$ cat config.mk
export PLATFORM = ihp-sg13g2
export DESIGN_NAME = config_loader
export DESIGN_NICKNAME = d
export VERILOG_FILES = /design/src/rtl/config_loader.sv
export SDC_FILE = /design/constraint.sdc
export NUM_CORES = 1
export LEC_CHECK = 0
export BUFFER_PORTS_ARGS = -buffer_cell sg13g2_buf_2
export CAP_MARGIN = 20
export CORE_UTILIZATION = 58
export CTS_CLUSTER_SIZE = 5
export DETAILED_ROUTE_END_ITERATION = 16
export PLACE_DENSITY_LB_ADDON = 0.12
export SYNTH_ARGS = -nofsm -noshare
export SYNTH_HDL_FRONTEND = slang
export SYNTH_SLANG_ARGS = --single-unit
$ cat constraint.sdc
create_clock -name clock -period 1.71 [get_ports clock]
set_input_delay 0.342 -clock clock [delete_from_list [all_inputs] [get_ports clock]]
set_output_delay 0.342 -clock clock [all_outputs]
set_load 0.05 [all_outputs]
$ cat src/rtl/config_loader.sv
// Configuration loader: hunts for a 0xA5 sync byte, unpacks 22 frames into
// per-target configuration writes, then verifies an XOR checksum byte before
// enabling the fabric.
module config_loader (
    input  logic        clock,
    input  logic        reset,
    input  logic        start,
    input  logic [7:0]  in_data,
    input  logic        in_valid,
    output logic        in_ready,
    output logic [4:0]  cfg_addr,
    output logic [32:0] cfg_data,
    output logic        cfg_we,
    output logic        fabric_enable,
    output logic        done,
    output logic        error,
    output logic [2:0]  state
);

    typedef enum logic [2:0] {
        StIdle  = 3'd0,
        StSync  = 3'd1,
        StLoad  = 3'd2,
        StCheck = 3'd3,
        StDone  = 3'd4,
        StError = 3'd5
    } state_e;

    localparam logic [7:0] SyncByte   = 8'hA5;
    localparam logic [4:0] FirstTile  = 5'd11;
    localparam logic [4:0] LastTarget = 5'd21;

    state_e      state_q;
    logic [2:0]  byte_cnt_q;
    logic [4:0]  target_q;
    logic [32:0] frame_q;
    logic [7:0]  checksum_q;

    logic        accept;
    logic        last_byte;
    logic [32:0] frame_next;

    assign accept = in_valid & in_ready;
    assign state  = state_q;

    // Merge the incoming byte into the partially assembled frame
    always_comb begin
        last_byte  = (target_q < FirstTile) ? (byte_cnt_q == 3'd1) : (byte_cnt_q == 3'd4);
        frame_next = frame_q;
        case (byte_cnt_q)
            3'd0:    frame_next[7:0]   = in_data;
            3'd1:    frame_next[15:8]  = in_data;
            3'd2:    frame_next[23:16] = in_data;
            3'd3:    frame_next[31:24] = in_data;
            // Fifth byte of a logic-tile frame contributes only bit 32
            default: frame_next[32]    = in_data[0];
        endcase
    end

    // Loader FSM with registered handshake, write strobe and status outputs
    always_ff @(posedge clock) begin
        if (reset) begin
            state_q       <= StIdle;
            byte_cnt_q    <= 3'd0;
            target_q      <= 5'd0;
            frame_q       <= 33'd0;
            checksum_q    <= 8'd0;
            in_ready      <= 1'b0;
            cfg_we        <= 1'b0;
            cfg_addr      <= 5'd0;
            cfg_data      <= 33'd0;
            fabric_enable <= 1'b0;
            done          <= 1'b0;
            error         <= 1'b0;
        end else begin
            cfg_we <= 1'b0;
            unique case (state_q)
                StIdle, StDone, StError: begin
                    if (start) begin
                        state_q       <= StSync;
                        byte_cnt_q    <= 3'd0;
                        target_q      <= 5'd0;
                        frame_q       <= 33'd0;
                        checksum_q    <= 8'd0;
                        in_ready      <= 1'b1;
                        fabric_enable <= 1'b0;
                        done          <= 1'b0;
                        error         <= 1'b0;
                    end
                end
                StSync: begin
                    // Non-sync bytes are simply dropped while hunting
                    if (accept && in_data == SyncByte) begin
                        state_q <= StLoad;
                    end
                end
                StLoad: begin
                    if (accept) begin
                        checksum_q <= checksum_q ^ in_data;
                        if (last_byte) begin
                            cfg_we     <= 1'b1;
                            cfg_addr   <= target_q;
                            cfg_data   <= frame_next;
                            // Clearing here keeps 2-byte frames zero-extended
                            frame_q    <= 33'd0;
                            byte_cnt_q <= 3'd0;
                            if (target_q == LastTarget) begin
                                state_q <= StCheck;
                            end else begin
                                target_q <= target_q + 5'd1;
                            end
                        end else begin
                            frame_q    <= frame_next;
                            byte_cnt_q <= byte_cnt_q + 3'd1;
                        end
                    end
                end
                StCheck: begin
                    if (accept) begin
                        in_ready <= 1'b0;
                        if (in_data == checksum_q) begin
                            state_q       <= StDone;
                            done          <= 1'b1;
                            fabric_enable <= 1'b1;
                        end else begin
                            state_q <= StError;
                            error   <= 1'b1;
                        end
                    end
                end
                default: begin
                    state_q  <= StIdle;
                    in_ready <= 1'b0;
                end
            endcase
        end
    end

endmodule
Yosys cells after proc, flatten, opt, wreduce, memory -nomap -nowiden. Cells that the tools add are included.

Register bits: 94. Bits in latches: 0. Word-level logic and storage cells: 97. Input port bits: 12. Bits in writable memories: 0. Memories: 0. Bits in read-only memories: 0. Output and inout bits: 46.

Shifts and indexed selects: 0. $add $sub $neg: 2. Reductions and logical operators: 16. Magnitude comparators: 1. Muxes and demuxes: 41. Equal/unequal tests: 21. Div/mod/pow operators: 0. Bitwise logic cells: 5. $mul: 0.

Operators by type and width (count): $mux 33 (3); $pmux 33 s2 (1); $mux 8 (6); $mux 3 (9); $mux 5 (4); $ne 2x2->1 const B (9); $pmux 8 s2 (1); $eq 3x2->1 const B (4); $pmux 3 s4 (1); $mux 1 (11); $pmux 5 s2 (1); $eq 3x3->1 const B (3); $reduce_and 3->1 (3); $eq 8x8->1 (1); $eq 8x8->1 const B (1); $reduce_and 4->1 (2); $xor 8x8->8 (1); $eq 3x1->1 const B (2); $logic_not 3->1 (2); $pmux 3 s2 (1); $reduce_and 6->1 (1); $reduce_or 3->1 (2); $add 5x1->5 const B (1); $eq 5x5->1 const B (1); other kinds (11) (15).

Depth between registers and ports, before layout. Gate-level depths: netlist (run 1).

Depth after elaboration: 6. Depth in mapped cells: 9. Depth with buffers taken out: 5.

Worst setup path after synthesis (run 1). No wires, ideal clock.

Path kind: register to register. Start: register state_q[1] (netlist: state[1]). End: register frame_q[15]. Buffers on the path: 3. Setup time: 127 ps. Data required time: 1583 ps. Clock period less this slack: 1470 ps. Cell stages (with the launch flop): 9. Arrival: 1343 ps. Slack: 240 ps. Cells stage by stage: dfrbpq_1 buf_8 nor2b_2 nand3_1 buf_2 nor4_2 buf_8 a221oi_1 nor3_2.

Word-level cells in the longest chain between the ends: 4. Elaborated cells on any way between the ends: 10. Classes of those cells: 5 x eq/ne; 1 x mux; 4 x reduce/logical.

RTL lines: start: declaration (RTL line 33) `state_e state_q;`; start signal: assignment (RTL line 63) `state_q <= StIdle;`; start signal: assignment (RTL line 80) `state_q <= StSync;`; start signal: assignment (RTL line 94) `state_q <= StLoad;`; $eq 3x3->1 or $logic_not 3->1 (tied branches) (RTL line 77) `unique case (state_q)`; $reduce_or 3->1 (RTL line 77); $ne 2x2->1 (no line) or $reduce_bool 2->1 (tied branches); $reduce_and 3->1 (no line); end signal: assignment (RTL line 113) `frame_q <= frame_next;`; end: declaration (RTL line 36) `logic [32:0] frame_q;`.

Several ways; a longest one is shown, not always the timed one. A chain may end at the register's enable or synchronous reset.

Worst setup path in the final report (run 1).
Start: register target_q[0]. End: register frame_q[32].

Word-level cells in the longest chain between the ends: 5.

RTL lines: start: declaration (RTL line 35) `logic [4:0] target_q;`; start signal: assignment (RTL line 110) `target_q <= target_q + 5'd1;`; $lt 5x4->1 (RTL line 48) `last_byte = (target_q < FirstTile) ? (byte_cnt_q == 3'd1) : (byte_cnt_q == 3'd4);`; $mux 1 (RTL line 48); $mux 33 (RTL line 100) `if (last_byte) begin`; $mux 33 (RTL line 98) `if (accept) begin`; $pmux 33 s2 (RTL line 77).

Every way passes these cells. The select of a mux whose other input is x is not followed.

==> results.sh, run 1 <==
export IMPL_ys_ff_latch=94
export IMPL_yosys_warnings=1
export IMPL_cts_root_buffer="buf_4"
export IMPL_crit_buf_inv=3
export IMPL_fin_util_pct=71.0
export IMPL_setup_slack_ps=117
export IMPL_maxCapViolCount=0
export IMPL_drc_errors=0
export IMPL_critPathSlowestCell="dfrbpq_1"
export IMPL_switching_share_pct=21.4
export IMPL_yosysMostFrequentCell="a21oi_1"
export IMPL_critical_path_depth=8
export IMPL_setup_tns_ps=0
export IMPL_syn_cell_area_mm2=0.00975
export IMPL_antenna_found_initial=0
export IMPL_wirelength_mm=19.7
export IMPL_rsz0062_at_grt="false"
export IMPL_clkPwrFrac_pct=25.1
export IMPL_yosysSeqAreaShare_pct=47.2
export IMPL_drive_gt1_share_pct=10.9
export IMPL_clk_latency_ps=340
export IMPL_synthCells=617
export IMPL_wl_per_cell_um=24.5
export IMPL_grt_overflow=0
export IMPL_fin_crit_sh_pct=93.2
export IMPL_vias=5100
export IMPL_worst_pin_slew_ps=383
export IMPL_cts_made_buffers=17
export IMPL_finalHoldWorstSlack_ps=193
export IMPL_start_kind="flop"
export IMPL_fp_dieW_um=165
export IMPL_n_tap_cell=0
export IMPL_crit_required_ps=1920
export IMPL_hold_buffers=0
export IMPL_holdCritStartpoint="reset"
export IMPL_grt_pass1_vias=5084
export IMPL_drv_slew=0
export IMPL_maxSlewHeadroom_pct=84.7
export IMPL_initial_core_util_pct=60.5
export IMPL_syn2layout_area_growth_pct=17.2
export IMPL_critical_path_class="reg2reg"
export IMPL_clk_path_buf_depth=2
export IMPL_hold_viol=0
export IMPL_via_per_inst=6.33
export IMPL_worstPathCellList="nand2_2 -> a21o_1 -> a22oi_1 -> buf_1 -> buf_1 -> buf_1 -> nand4_1 -> a21oi_1"
export IMPL_switchingPower_uw=1070
export IMPL_io_pins=58
export IMPL_ir_drop_mv=5.14
export IMPL_p_int_uw=3940
export IMPL_place_worst_setup_slack_ps=157
export IMPL_ant_nets=0
export IMPL_worstReg2RegEnd="frame_q[32]"
export IMPL_ff_latch_area_mm2=0.00460
export IMPL_min_to="state[2]"
export IMPL_port_buffers=57
export IMPL_cts_htree_levels=4
export IMPL_yosysUniqueCellTypes=31
export IMPL_endpoint_kind="flop"
export IMPL_fmax_mhz=628
export IMPL_synth_ff_type="dfrbpq_1"
export IMPL_combPwrFrac_pct=14.3
export IMPL_cts_sinks=94
export IMPL_power_density_mw_per_mm2=439
export IMPL_rows=33
export IMPL_fin_skew_ps=7.27
export IMPL_ctsResizeCount=0
export IMPL_dr_pass1_iters=5
export IMPL_critPathTopFamily="buffers and inverters"
export IMPL_die_h_um=165
export IMPL_fanout_violations=1
export IMPL_nets=818
export IMPL_fin_crit_ps=1590
export IMPL_ys_top_cells_by_area="dfrbpq_1, a21oi_1, nor3_1"
export IMPL_power_frac_seq_pct=60.6
export IMPL_leakage_uw=0.342
export IMPL_diodes=0
export IMPL_violations="fanout limit"
export IMPL_drtIter0Drc=429
export IMPL_hold_path_class="in2reg"
export IMPL_clkTransAtPathRegs_ps=40
export IMPL_synth_top_area_share_pct=47.2
export IMPL_cts_tree="done"
export IMPL_outcome="finished with violations"
export IMPL_grt_usage_pct=10.2
export IMPL_gp_congestion=0.481
export IMPL_grt_max_degree=17
export IMPL_yosysTopAreaCell="dfrbpq_1"
export IMPL_dieArea_mm2=0.0271
export IMPL_multiInputGateArea_mm2=0.00438
export IMPL_reg2reg_from="target_q[0]"
export IMPL_critical_path_max_stage_delay_ps=230
export IMPL_num_fill_cells=787
export IMPL_synth_common_cells="a21oi_1, dfrbpq_1, nor3_1, buf_1, o21ai_1"
export IMPL_synth_avg_cell_area_um2=15.8
export IMPL_worst_path_max_fanout=8
export IMPL_design_core_area_mm2=0.0161
export IMPL_crit_path_frequent_cell="buf_1"
export IMPL_regToRegSetupSlack_ps=120
export IMPL_reg2regPathDepth=8
export IMPL_postCtsSetupBuffers=0
export IMPL_dpl_hpwl_mm=15.1
export IMPL_arrival_ps=1800
export IMPL_whs_path_depth=2
export IMPL_final_setup_viol_count=0
export IMPL_grt_pass1_wl_mm=32.0
worst max path at each step:
stage / start / endpoint / slack (ps)
after global routing: target_q[1] / frame_q[32] / 30
after global placement: in_data[1] / state[0] / 170
final: target_q[0] / frame_q[32] / 120
after floorplan: state[1] / frame_q[15] / 240
after detailed placement: in_valid / frame_q[2] / 160
after CTS: target_q[0] / frame_q[32] / 160
layer usage:
metal / global-route usage, % / wire length, um / vias up
Metal1: - / - / 2571
Metal2: 27.2 / 10500 / 2352
Metal3: 14.8 / 8270 / 177
Metal4: 0.101 / 935 / 0
Metal5: 0 / 0 / -
layout by cell type (no fill, tap or decap), types with 5 or more instances in the layout:
master / instances
a21oi_1: 96
dfrbpq_1: 94
tiehi: 94
buf_1: 92
nor3_1: 87
buf_2: 62
o21ai_1: 37
mux2_1: 32
a221oi_1: 29
nand2_1: 29
nor2_1: 24
nand3_1: 23
inv_1: 21
buf_8: 17
nand3b_1: 9
a22oi_1: 9
nor4_1: 8
xor2_1: 8
nand2b_1: 7
or2_1: 5
a21o_1: 5
per-stage QoR:
stage | std cells | instance area [um2] | total power [uW]
floorplan | 710 | 10400 | 3600
CTS | 806 | 11400 | 5030
detailed placement | 787 | 11000 | 3770
finish | 806 | 11400 | 5020
global placement | 787 | 11000 | 3750
global route | 806 | 11400 | 5200
cells by family after synthesis:
logic type             Yosys count  share of synthesized area (%)
other                            1                         0.0744
multiplexers                    32                           5.96
buffers and inverters           97                           7.74
XOR/XNOR                         8                           1.19
flip-flops                      94                           47.2
AND/OR/NAND/NOR                209                           19.4
AO/OA/AOI/OAI                  176                           18.3
power groups by stage:
| stage | sequential (uW) | clock, uW | combinational [uW] |
|---|---|---|---|
| 6_report | 3040 | 1260 | 717 |
| 5_1_grt | 3040 | 1360 | 797 |
| 4_1_cts | 3040 | 1280 | 701 |
| 3_5_place_dp | 3070 | 0 | 696 |
| 3_3_place_gp | 3070 | 0 | 679 |
| 2_1_floorplan | 3110 | 0 | 488 |
flip-flops by register name, summed over array words and instances (netlist names):
signal	flops
error	1
target_q	5
frame_q	33
cfg_addr	5
in_ready	1
cfg_data	33
byte_cnt_q	3
done	1
cfg_we	1
checksum_q	8
state	3
cell type report:
class,count,share of cell area [%]
multi-input combinational,425,38.3
timing repair buffer,155,11.0
clock buffer,17,3.43
tie,94,5.97
inverter,19,0.905
sequential,94,40.3
clock inverter,2,0.0953
Power figures use the tool's default switching activity.
==> run 2: changes to the inputs <==
--- a/config.mk
+++ b/config.mk
@@ -11,6 +11,7 @@
 export CTS_CLUSTER_SIZE = 5
 export DETAILED_ROUTE_END_ITERATION = 16
 export PLACE_DENSITY_LB_ADDON = 0.12
+export SETUP_SLACK_MARGIN = 0.5
 export SYNTH_ARGS = -nofsm -noshare
 export SYNTH_HDL_FRONTEND = slang
 export SYNTH_SLANG_ARGS = --single-unit
==> constraint.sdc (replaced) <==
create_clock -name clock -period 1.64 [get_ports clock]
set_input_delay 0.328 -clock clock [delete_from_list [all_inputs] [get_ports clock]]
set_output_delay 0.328 -clock clock [all_outputs]
set_load 0.05 [all_outputs]
==> results.sh, run 2 (same netlist as run 1, synthesis figures left out) <==
export IMPL_cts_sinks=94
export IMPL_drtIter0Drc=467
export IMPL_crit_required_ps=1860
export IMPL_clk_latency_ps=350
export IMPL_via_per_inst=6.45
export IMPL_setup_tns_ps=0
export IMPL_arrival_ps=1570
export IMPL_maxCapViolCount=0
export IMPL_vias=5713
export IMPL_fin_skew_ps=12.4
export IMPL_cts_tree="done"
export IMPL_outcome="finished with violations"
export IMPL_grt_max_degree=17
export IMPL_antenna_found_initial=0
export IMPL_violations="fanout limit"
export IMPL_diodes=0
export IMPL_drive_gt1_share_pct=32.1
export IMPL_drc_errors=0
export IMPL_grt_overflow=0
export IMPL_routed_wl_metal3_mm=9.10
export IMPL_gp_congestion=0.467
export IMPL_fin_crit_ps=1350
export IMPL_port_buffers=57
export IMPL_ir_drop_mv=9.44
export IMPL_design_core_area_mm2=0.0161
export IMPL_dr_pass1_iters=5
export IMPL_critical_path_class="reg2reg"
export IMPL_grt_usage_pct=11.0
export IMPL_wirelength_mm=23.7
export IMPL_worstReg2RegEnd="in_ready"
export IMPL_wl_metal4_mm=1.83
export IMPL_reg2regPathDepth=12
export IMPL_maxSlewHeadroom_pct=87.2
export IMPL_grt_pass1_vias=5372
export IMPL_dieArea_mm2=0.0271
export IMPL_regToRegSetupSlack_ps=290
export IMPL_drv_slew=0
export IMPL_fanout_violations=1
export IMPL_ant_nets=0
export IMPL_leakage_uw=0.276
export IMPL_min_to="frame_q[21]"
export IMPL_worst_path_max_fanout=8
export IMPL_dpl_cell_area_mm2=0.0111
export IMPL_cts_htree_levels=4
export IMPL_fmax_mhz=741
export IMPL_cts_made_buffers=17
export IMPL_hold_viol=0
export IMPL_grt_pass1_wl_mm=34.5
export IMPL_holdCritStartpoint="reset"
export IMPL_power_density_mw_per_mm2=431
export IMPL_endpoint_kind="flop"
export IMPL_clk_path_buf_depth=2
export IMPL_final_area_mm2=0.0136
export IMPL_final_common_cell="buf_1"
export IMPL_fp_dieW_um=165
export IMPL_hold_path_class="in2reg"
export IMPL_reg_top3="cfg_data (33), frame_q (33), checksum_q (8)"
export IMPL_initial_core_util_pct=60.5
export IMPL_die_h_um=165
export IMPL_nets=885
export IMPL_cts_root_buffer="buf_4"
export IMPL_worst_pin_slew_ps=321
export IMPL_whs_path_depth=3
export IMPL_reg2reg_from="state[1]"
export IMPL_clkTransAtPathRegs_ps=40
export IMPL_start_kind="flop"
export IMPL_wl_per_cell_um=26.8
export IMPL_rsz0062_at_grt="true"
export IMPL_syn2layout_area_growth_pct=39.3
export IMPL_num_fill_cells=515
export IMPL_fin_crit_sh_pct=82.3
export IMPL_rows=33
export IMPL_final_cell_mix="buf_1, tiehi, buf_2"
export IMPL_n_tap_cell=0
export IMPL_dpl_hpwl_mm=15.1
export IMPL_final_setup_viol_count=0
export IMPL_io_pins=58
export IMPL_wl_metal2_mm=12.8
run 2: changes by cell type in the layout (fill, tap and decap cells not counted), sizes merged:
cell,delta
buf,+80
run 2: worst max-delay path by stage:
stage / from / endpoint / slack [ps] / cells after the start
after floorplan: state[1] / frame_q[15] / 330 / 8
after global placement: start / frame_q[28] / 140 / 8
after detailed placement: start / frame_q[28] / 110 / 8
after CTS: target_q[1] / frame_q[26] / 410 / 6
after global routing: state[1] / in_ready / 190 / 12
final: state[1] / in_ready / 290 / 12
run 2: critical path, cell delays in order (launching register included):
cell      delay, ps
dfrbpq_2        200
buf_8            80
nand3_1          60
buf_1            80
buf_1            70
buf_1            70
buf_1            60
buf_1            60
buf_2            80
nand2_1          60
a221oi_1        220
nand2_1         130
o21ai_1          50
run 2: report_power, final:
group / internal, uW / total (uW) / switching [uW]
clock network: 830 / 1460 / 634
registers: 3150 / 3180 / 24.3
logic: 526 / 1200 / 676
total: 4510 / 5850 / 1340
run 2: area by class of cell:
| cell class | count | area, um2 | area share, % |
|---|---|---|---|
| clock inverters | 2 | 10.9 | 0.0802 |
| inverters | 19 | 109 | 0.802 |
| clock buffers | 30 | 486 | 3.58 |
| flip-flops and latches | 94 | 4630 | 34.1 |
| multi-input cells | 425 | 5020 | 37.0 |
| tie cells | 94 | 682 | 5.03 |
| repair buffers | 222 | 2640 | 19.4 |
run 2: repair_timing:
action,4_1_cts,5_1_grt
endpoints found under the setup margin,90,95
setup buffers,36,33
resized for setup,145,93
endpoints found under the hold margin,0,0
pin swaps,63,57
hold buffers,0,0
run 2: through the flow:
| stage | setup slack (ps) | hold slack [ps] | cells | power, uW | util (%) |
|---|---|---|---|---|---|
| 2_1_floorplan | 330 | 264 | 710 | 3900 | - |
| 3_3_place_gp | 136 | 276 | 785 | 3950 | 69.1 |
| 3_5_place_dp | 106 | 278 | 785 | 3970 | 69.1 |
| 4_1_cts | 410 | 223 | 853 | 5560 | 78.4 |
| 5_1_grt | 191 | 201 | 886 | 6030 | 84.3 |
| 6_report | 290 | 228 | 886 | 5850 | 84.3 |
run 2: metal layers:
layer   track usage (%)  part of all wire [%]  up-vias
Metal1                -                     -     2716
Metal3             15.7                    38      309
Metal2             29.4                    54     2686
Metal5                0                 0.021        -
Metal4            0.490                   7.7        2
==> run 3: changes to the inputs <==
==> constraint.sdc (replaced) <==
create_clock -name clock -period 1.3 [get_ports clock]
set_input_delay 0.26 -clock clock [delete_from_list [all_inputs] [get_ports clock]]
set_output_delay 0.26 -clock clock [all_outputs]
set_load 0.05 [all_outputs]
==> results.sh, run 3 (same netlist as run 1, synthesis figures left out) <==
export IMPL_outcome="finished with violations"
export IMPL_violations="fanout limit, setup timing"
export IMPL_worst_path_max_fanout=8
export IMPL_initial_core_util_pct=60.5
export IMPL_critical_path_class="reg2reg"
export IMPL_power_density_mw_per_mm2=515
export IMPL_reg_top3="cfg_data (33), frame_q (33), checksum_q (8)"
export IMPL_clk_path_buf_depth=2
export IMPL_fmax_mhz=721
export IMPL_cts_htree_levels=4
export IMPL_start_kind="flop"
export IMPL_final_setup_viol_count=59
export IMPL_dpl_hpwl_mm=15.9
export IMPL_drive_gt1_share_pct=39.2
export IMPL_final_cell_mix="buf_1, tiehi, buf_8"
export IMPL_wirelength_mm=36.2
export IMPL_ir_drop_mv=7.14
export IMPL_wl_metal4_mm=6.69
export IMPL_grt_pass1_vias=5786
export IMPL_grt_usage_pct=13.5
export IMPL_rsz0062_at_grt="true"
export IMPL_reg2reg_from="target_q[0]"
export IMPL_fp_dieW_um=165
export IMPL_cts_root_buffer="buf_4"
export IMPL_wl_metal2_mm=16.2
export IMPL_drc_errors=0
export IMPL_io_pins=58
export IMPL_clkTransAtPathRegs_ps=40
export IMPL_crit_required_ps=1500
export IMPL_drtIter0Drc=988
export IMPL_port_buffers=57
export IMPL_n_tap_cell=0
export IMPL_drv_slew=0
export IMPL_leakage_uw=0.251
export IMPL_grt_max_degree=17
export IMPL_grt_pass1_wl_mm=41.2
export IMPL_endpoint_kind="flop"
export IMPL_hold_path_class="in2reg"
export IMPL_maxSlewHeadroom_pct=88.5
export IMPL_final_common_cell="buf_1"
export IMPL_worstReg2RegEnd="frame_q[12]"
export IMPL_hold_viol=0
export IMPL_cp_endpoint="frame_q[12]"
export IMPL_fin_crit_sh_pct=107
export IMPL_dr_pass1_iters=5
export IMPL_design_core_area_mm2=0.0161
export IMPL_setup_slack_ps=-86.2
export IMPL_vias=6995
export IMPL_cts_sinks=94
export IMPL_cts_tree="done"
export IMPL_maxCapViolCount=0
export IMPL_fanout_violations=1
export IMPL_regToRegSetupSlack_ps=-90
export IMPL_routed_wl_metal3_mm=13.1
export IMPL_hold_buffers=0
export IMPL_finalHoldWorstSlack_ps=120
export IMPL_fin_util_pct=93.7
export IMPL_ant_nets=0
export IMPL_dieArea_mm2=0.0271
export IMPL_fin_skew_ps=7.80
export IMPL_fin_crit_ps=1390
export IMPL_diodes=0
export IMPL_topRoutingLayerUsed="Metal5"
export IMPL_cts_made_buffers=17
export IMPL_reg2regPathDepth=9
export IMPL_syn2layout_area_growth_pct=54.8
export IMPL_clk_latency_ps=350
export IMPL_nets=943
export IMPL_grt_overflow=0
export IMPL_wl_per_cell_um=38.3
export IMPL_via_per_inst=7.41
export IMPL_arrival_ps=1590
export IMPL_rows=33
export IMPL_antenna_found_initial=0
export IMPL_cp_startpoint="target_q[0]"
export IMPL_worst_pin_slew_ps=288
export IMPL_num_fill_cells=269
export IMPL_gp_congestion=0.471
export IMPL_die_h_um=165
[run 3: cell count changes in the layout (fill, tap and decap cells not counted), sizes merged]
| cell | change |
|---|---|
| buf | +58 |
[run 3: area by class of cell]
cell class | instances | area (um2) | share of cell area (%)
clock buffers | 30 | 486 | 3.22
clock inverters | 2 | 10.9 | 0.0722
inverters | 19 | 107 | 0.710
multi-input cells | 425 | 5280 | 35.0
flip-flops and latches | 94 | 4700 | 31.1
tie cells | 94 | 682 | 4.52
repair buffers | 280 | 3820 | 25.3
[run 3: report_power, final]
| part | switching (uW) | internal [uW] |
|---|---|---|
| combinational | 1010 | 761 |
| sequential | 45.6 | 3980 |
| clock | 918 | 1050 |
| total | 1970 | 5790 |
[run 3: what timing repair did]
| item | CTS | global route |
|---|---|---|
| resized for setup | 248 | 115 |
| pin swaps | 72 | 79 |
| setup endpoints to repair | 140 | 140 |
| setup buffers | 64 | 39 |
| hold endpoints to repair | 0 | 0 |
[run 3: routing by layer]
metal,vias up,track usage (%)
Metal1,2833,-
Metal2,3328,37.4
Metal3,805,17.7
Metal4,29,1.27
Metal5,-,0
[run 3: critical path, cell delays in order (launching register included)]
cell and delay (ps):
dfrbpq_2 200, nand2_2 90, buf_8 100, a21o_1 130
buf_2 100, nor4_2 190, buf_2 130, buf_8 90
a221oi_1 80, nor3_1 140
[run 3: worst min path at each step]
stage / start / cells after the start / slack, ps / to
global placement: cfg_data[32] / 2 / 270 / cfg_data[32]
CTS: reset / 2 / 100 / state[2]
detailed placement: cfg_data[6] / 2 / 280 / cfg_data[6]
finish: reset / 2 / 120 / state[2]
global route: reset / 2 / 100 / state[2]
floorplan: frame_q[10] / 2 / 260 / frame_q[10]
[run 3: through the flow]
step | cell area, um2 | power [uW] | cells | worst slack [ps] | setup TNS [ps]
floorplan | 11000 | 4970 | 710 | -9.06 | -26.3
global placement | 11500 | 5100 | 809 | -1.37 | -1.37
detailed placement | 11500 | 5140 | 809 | -67.8 | -636
CTS | 13900 | 7320 | 905 | 81.1 | 0
global route | 15100 | 7920 | 944 | -150 | -6200
finish | 15100 | 7760 | 944 | -86.2 | -1660
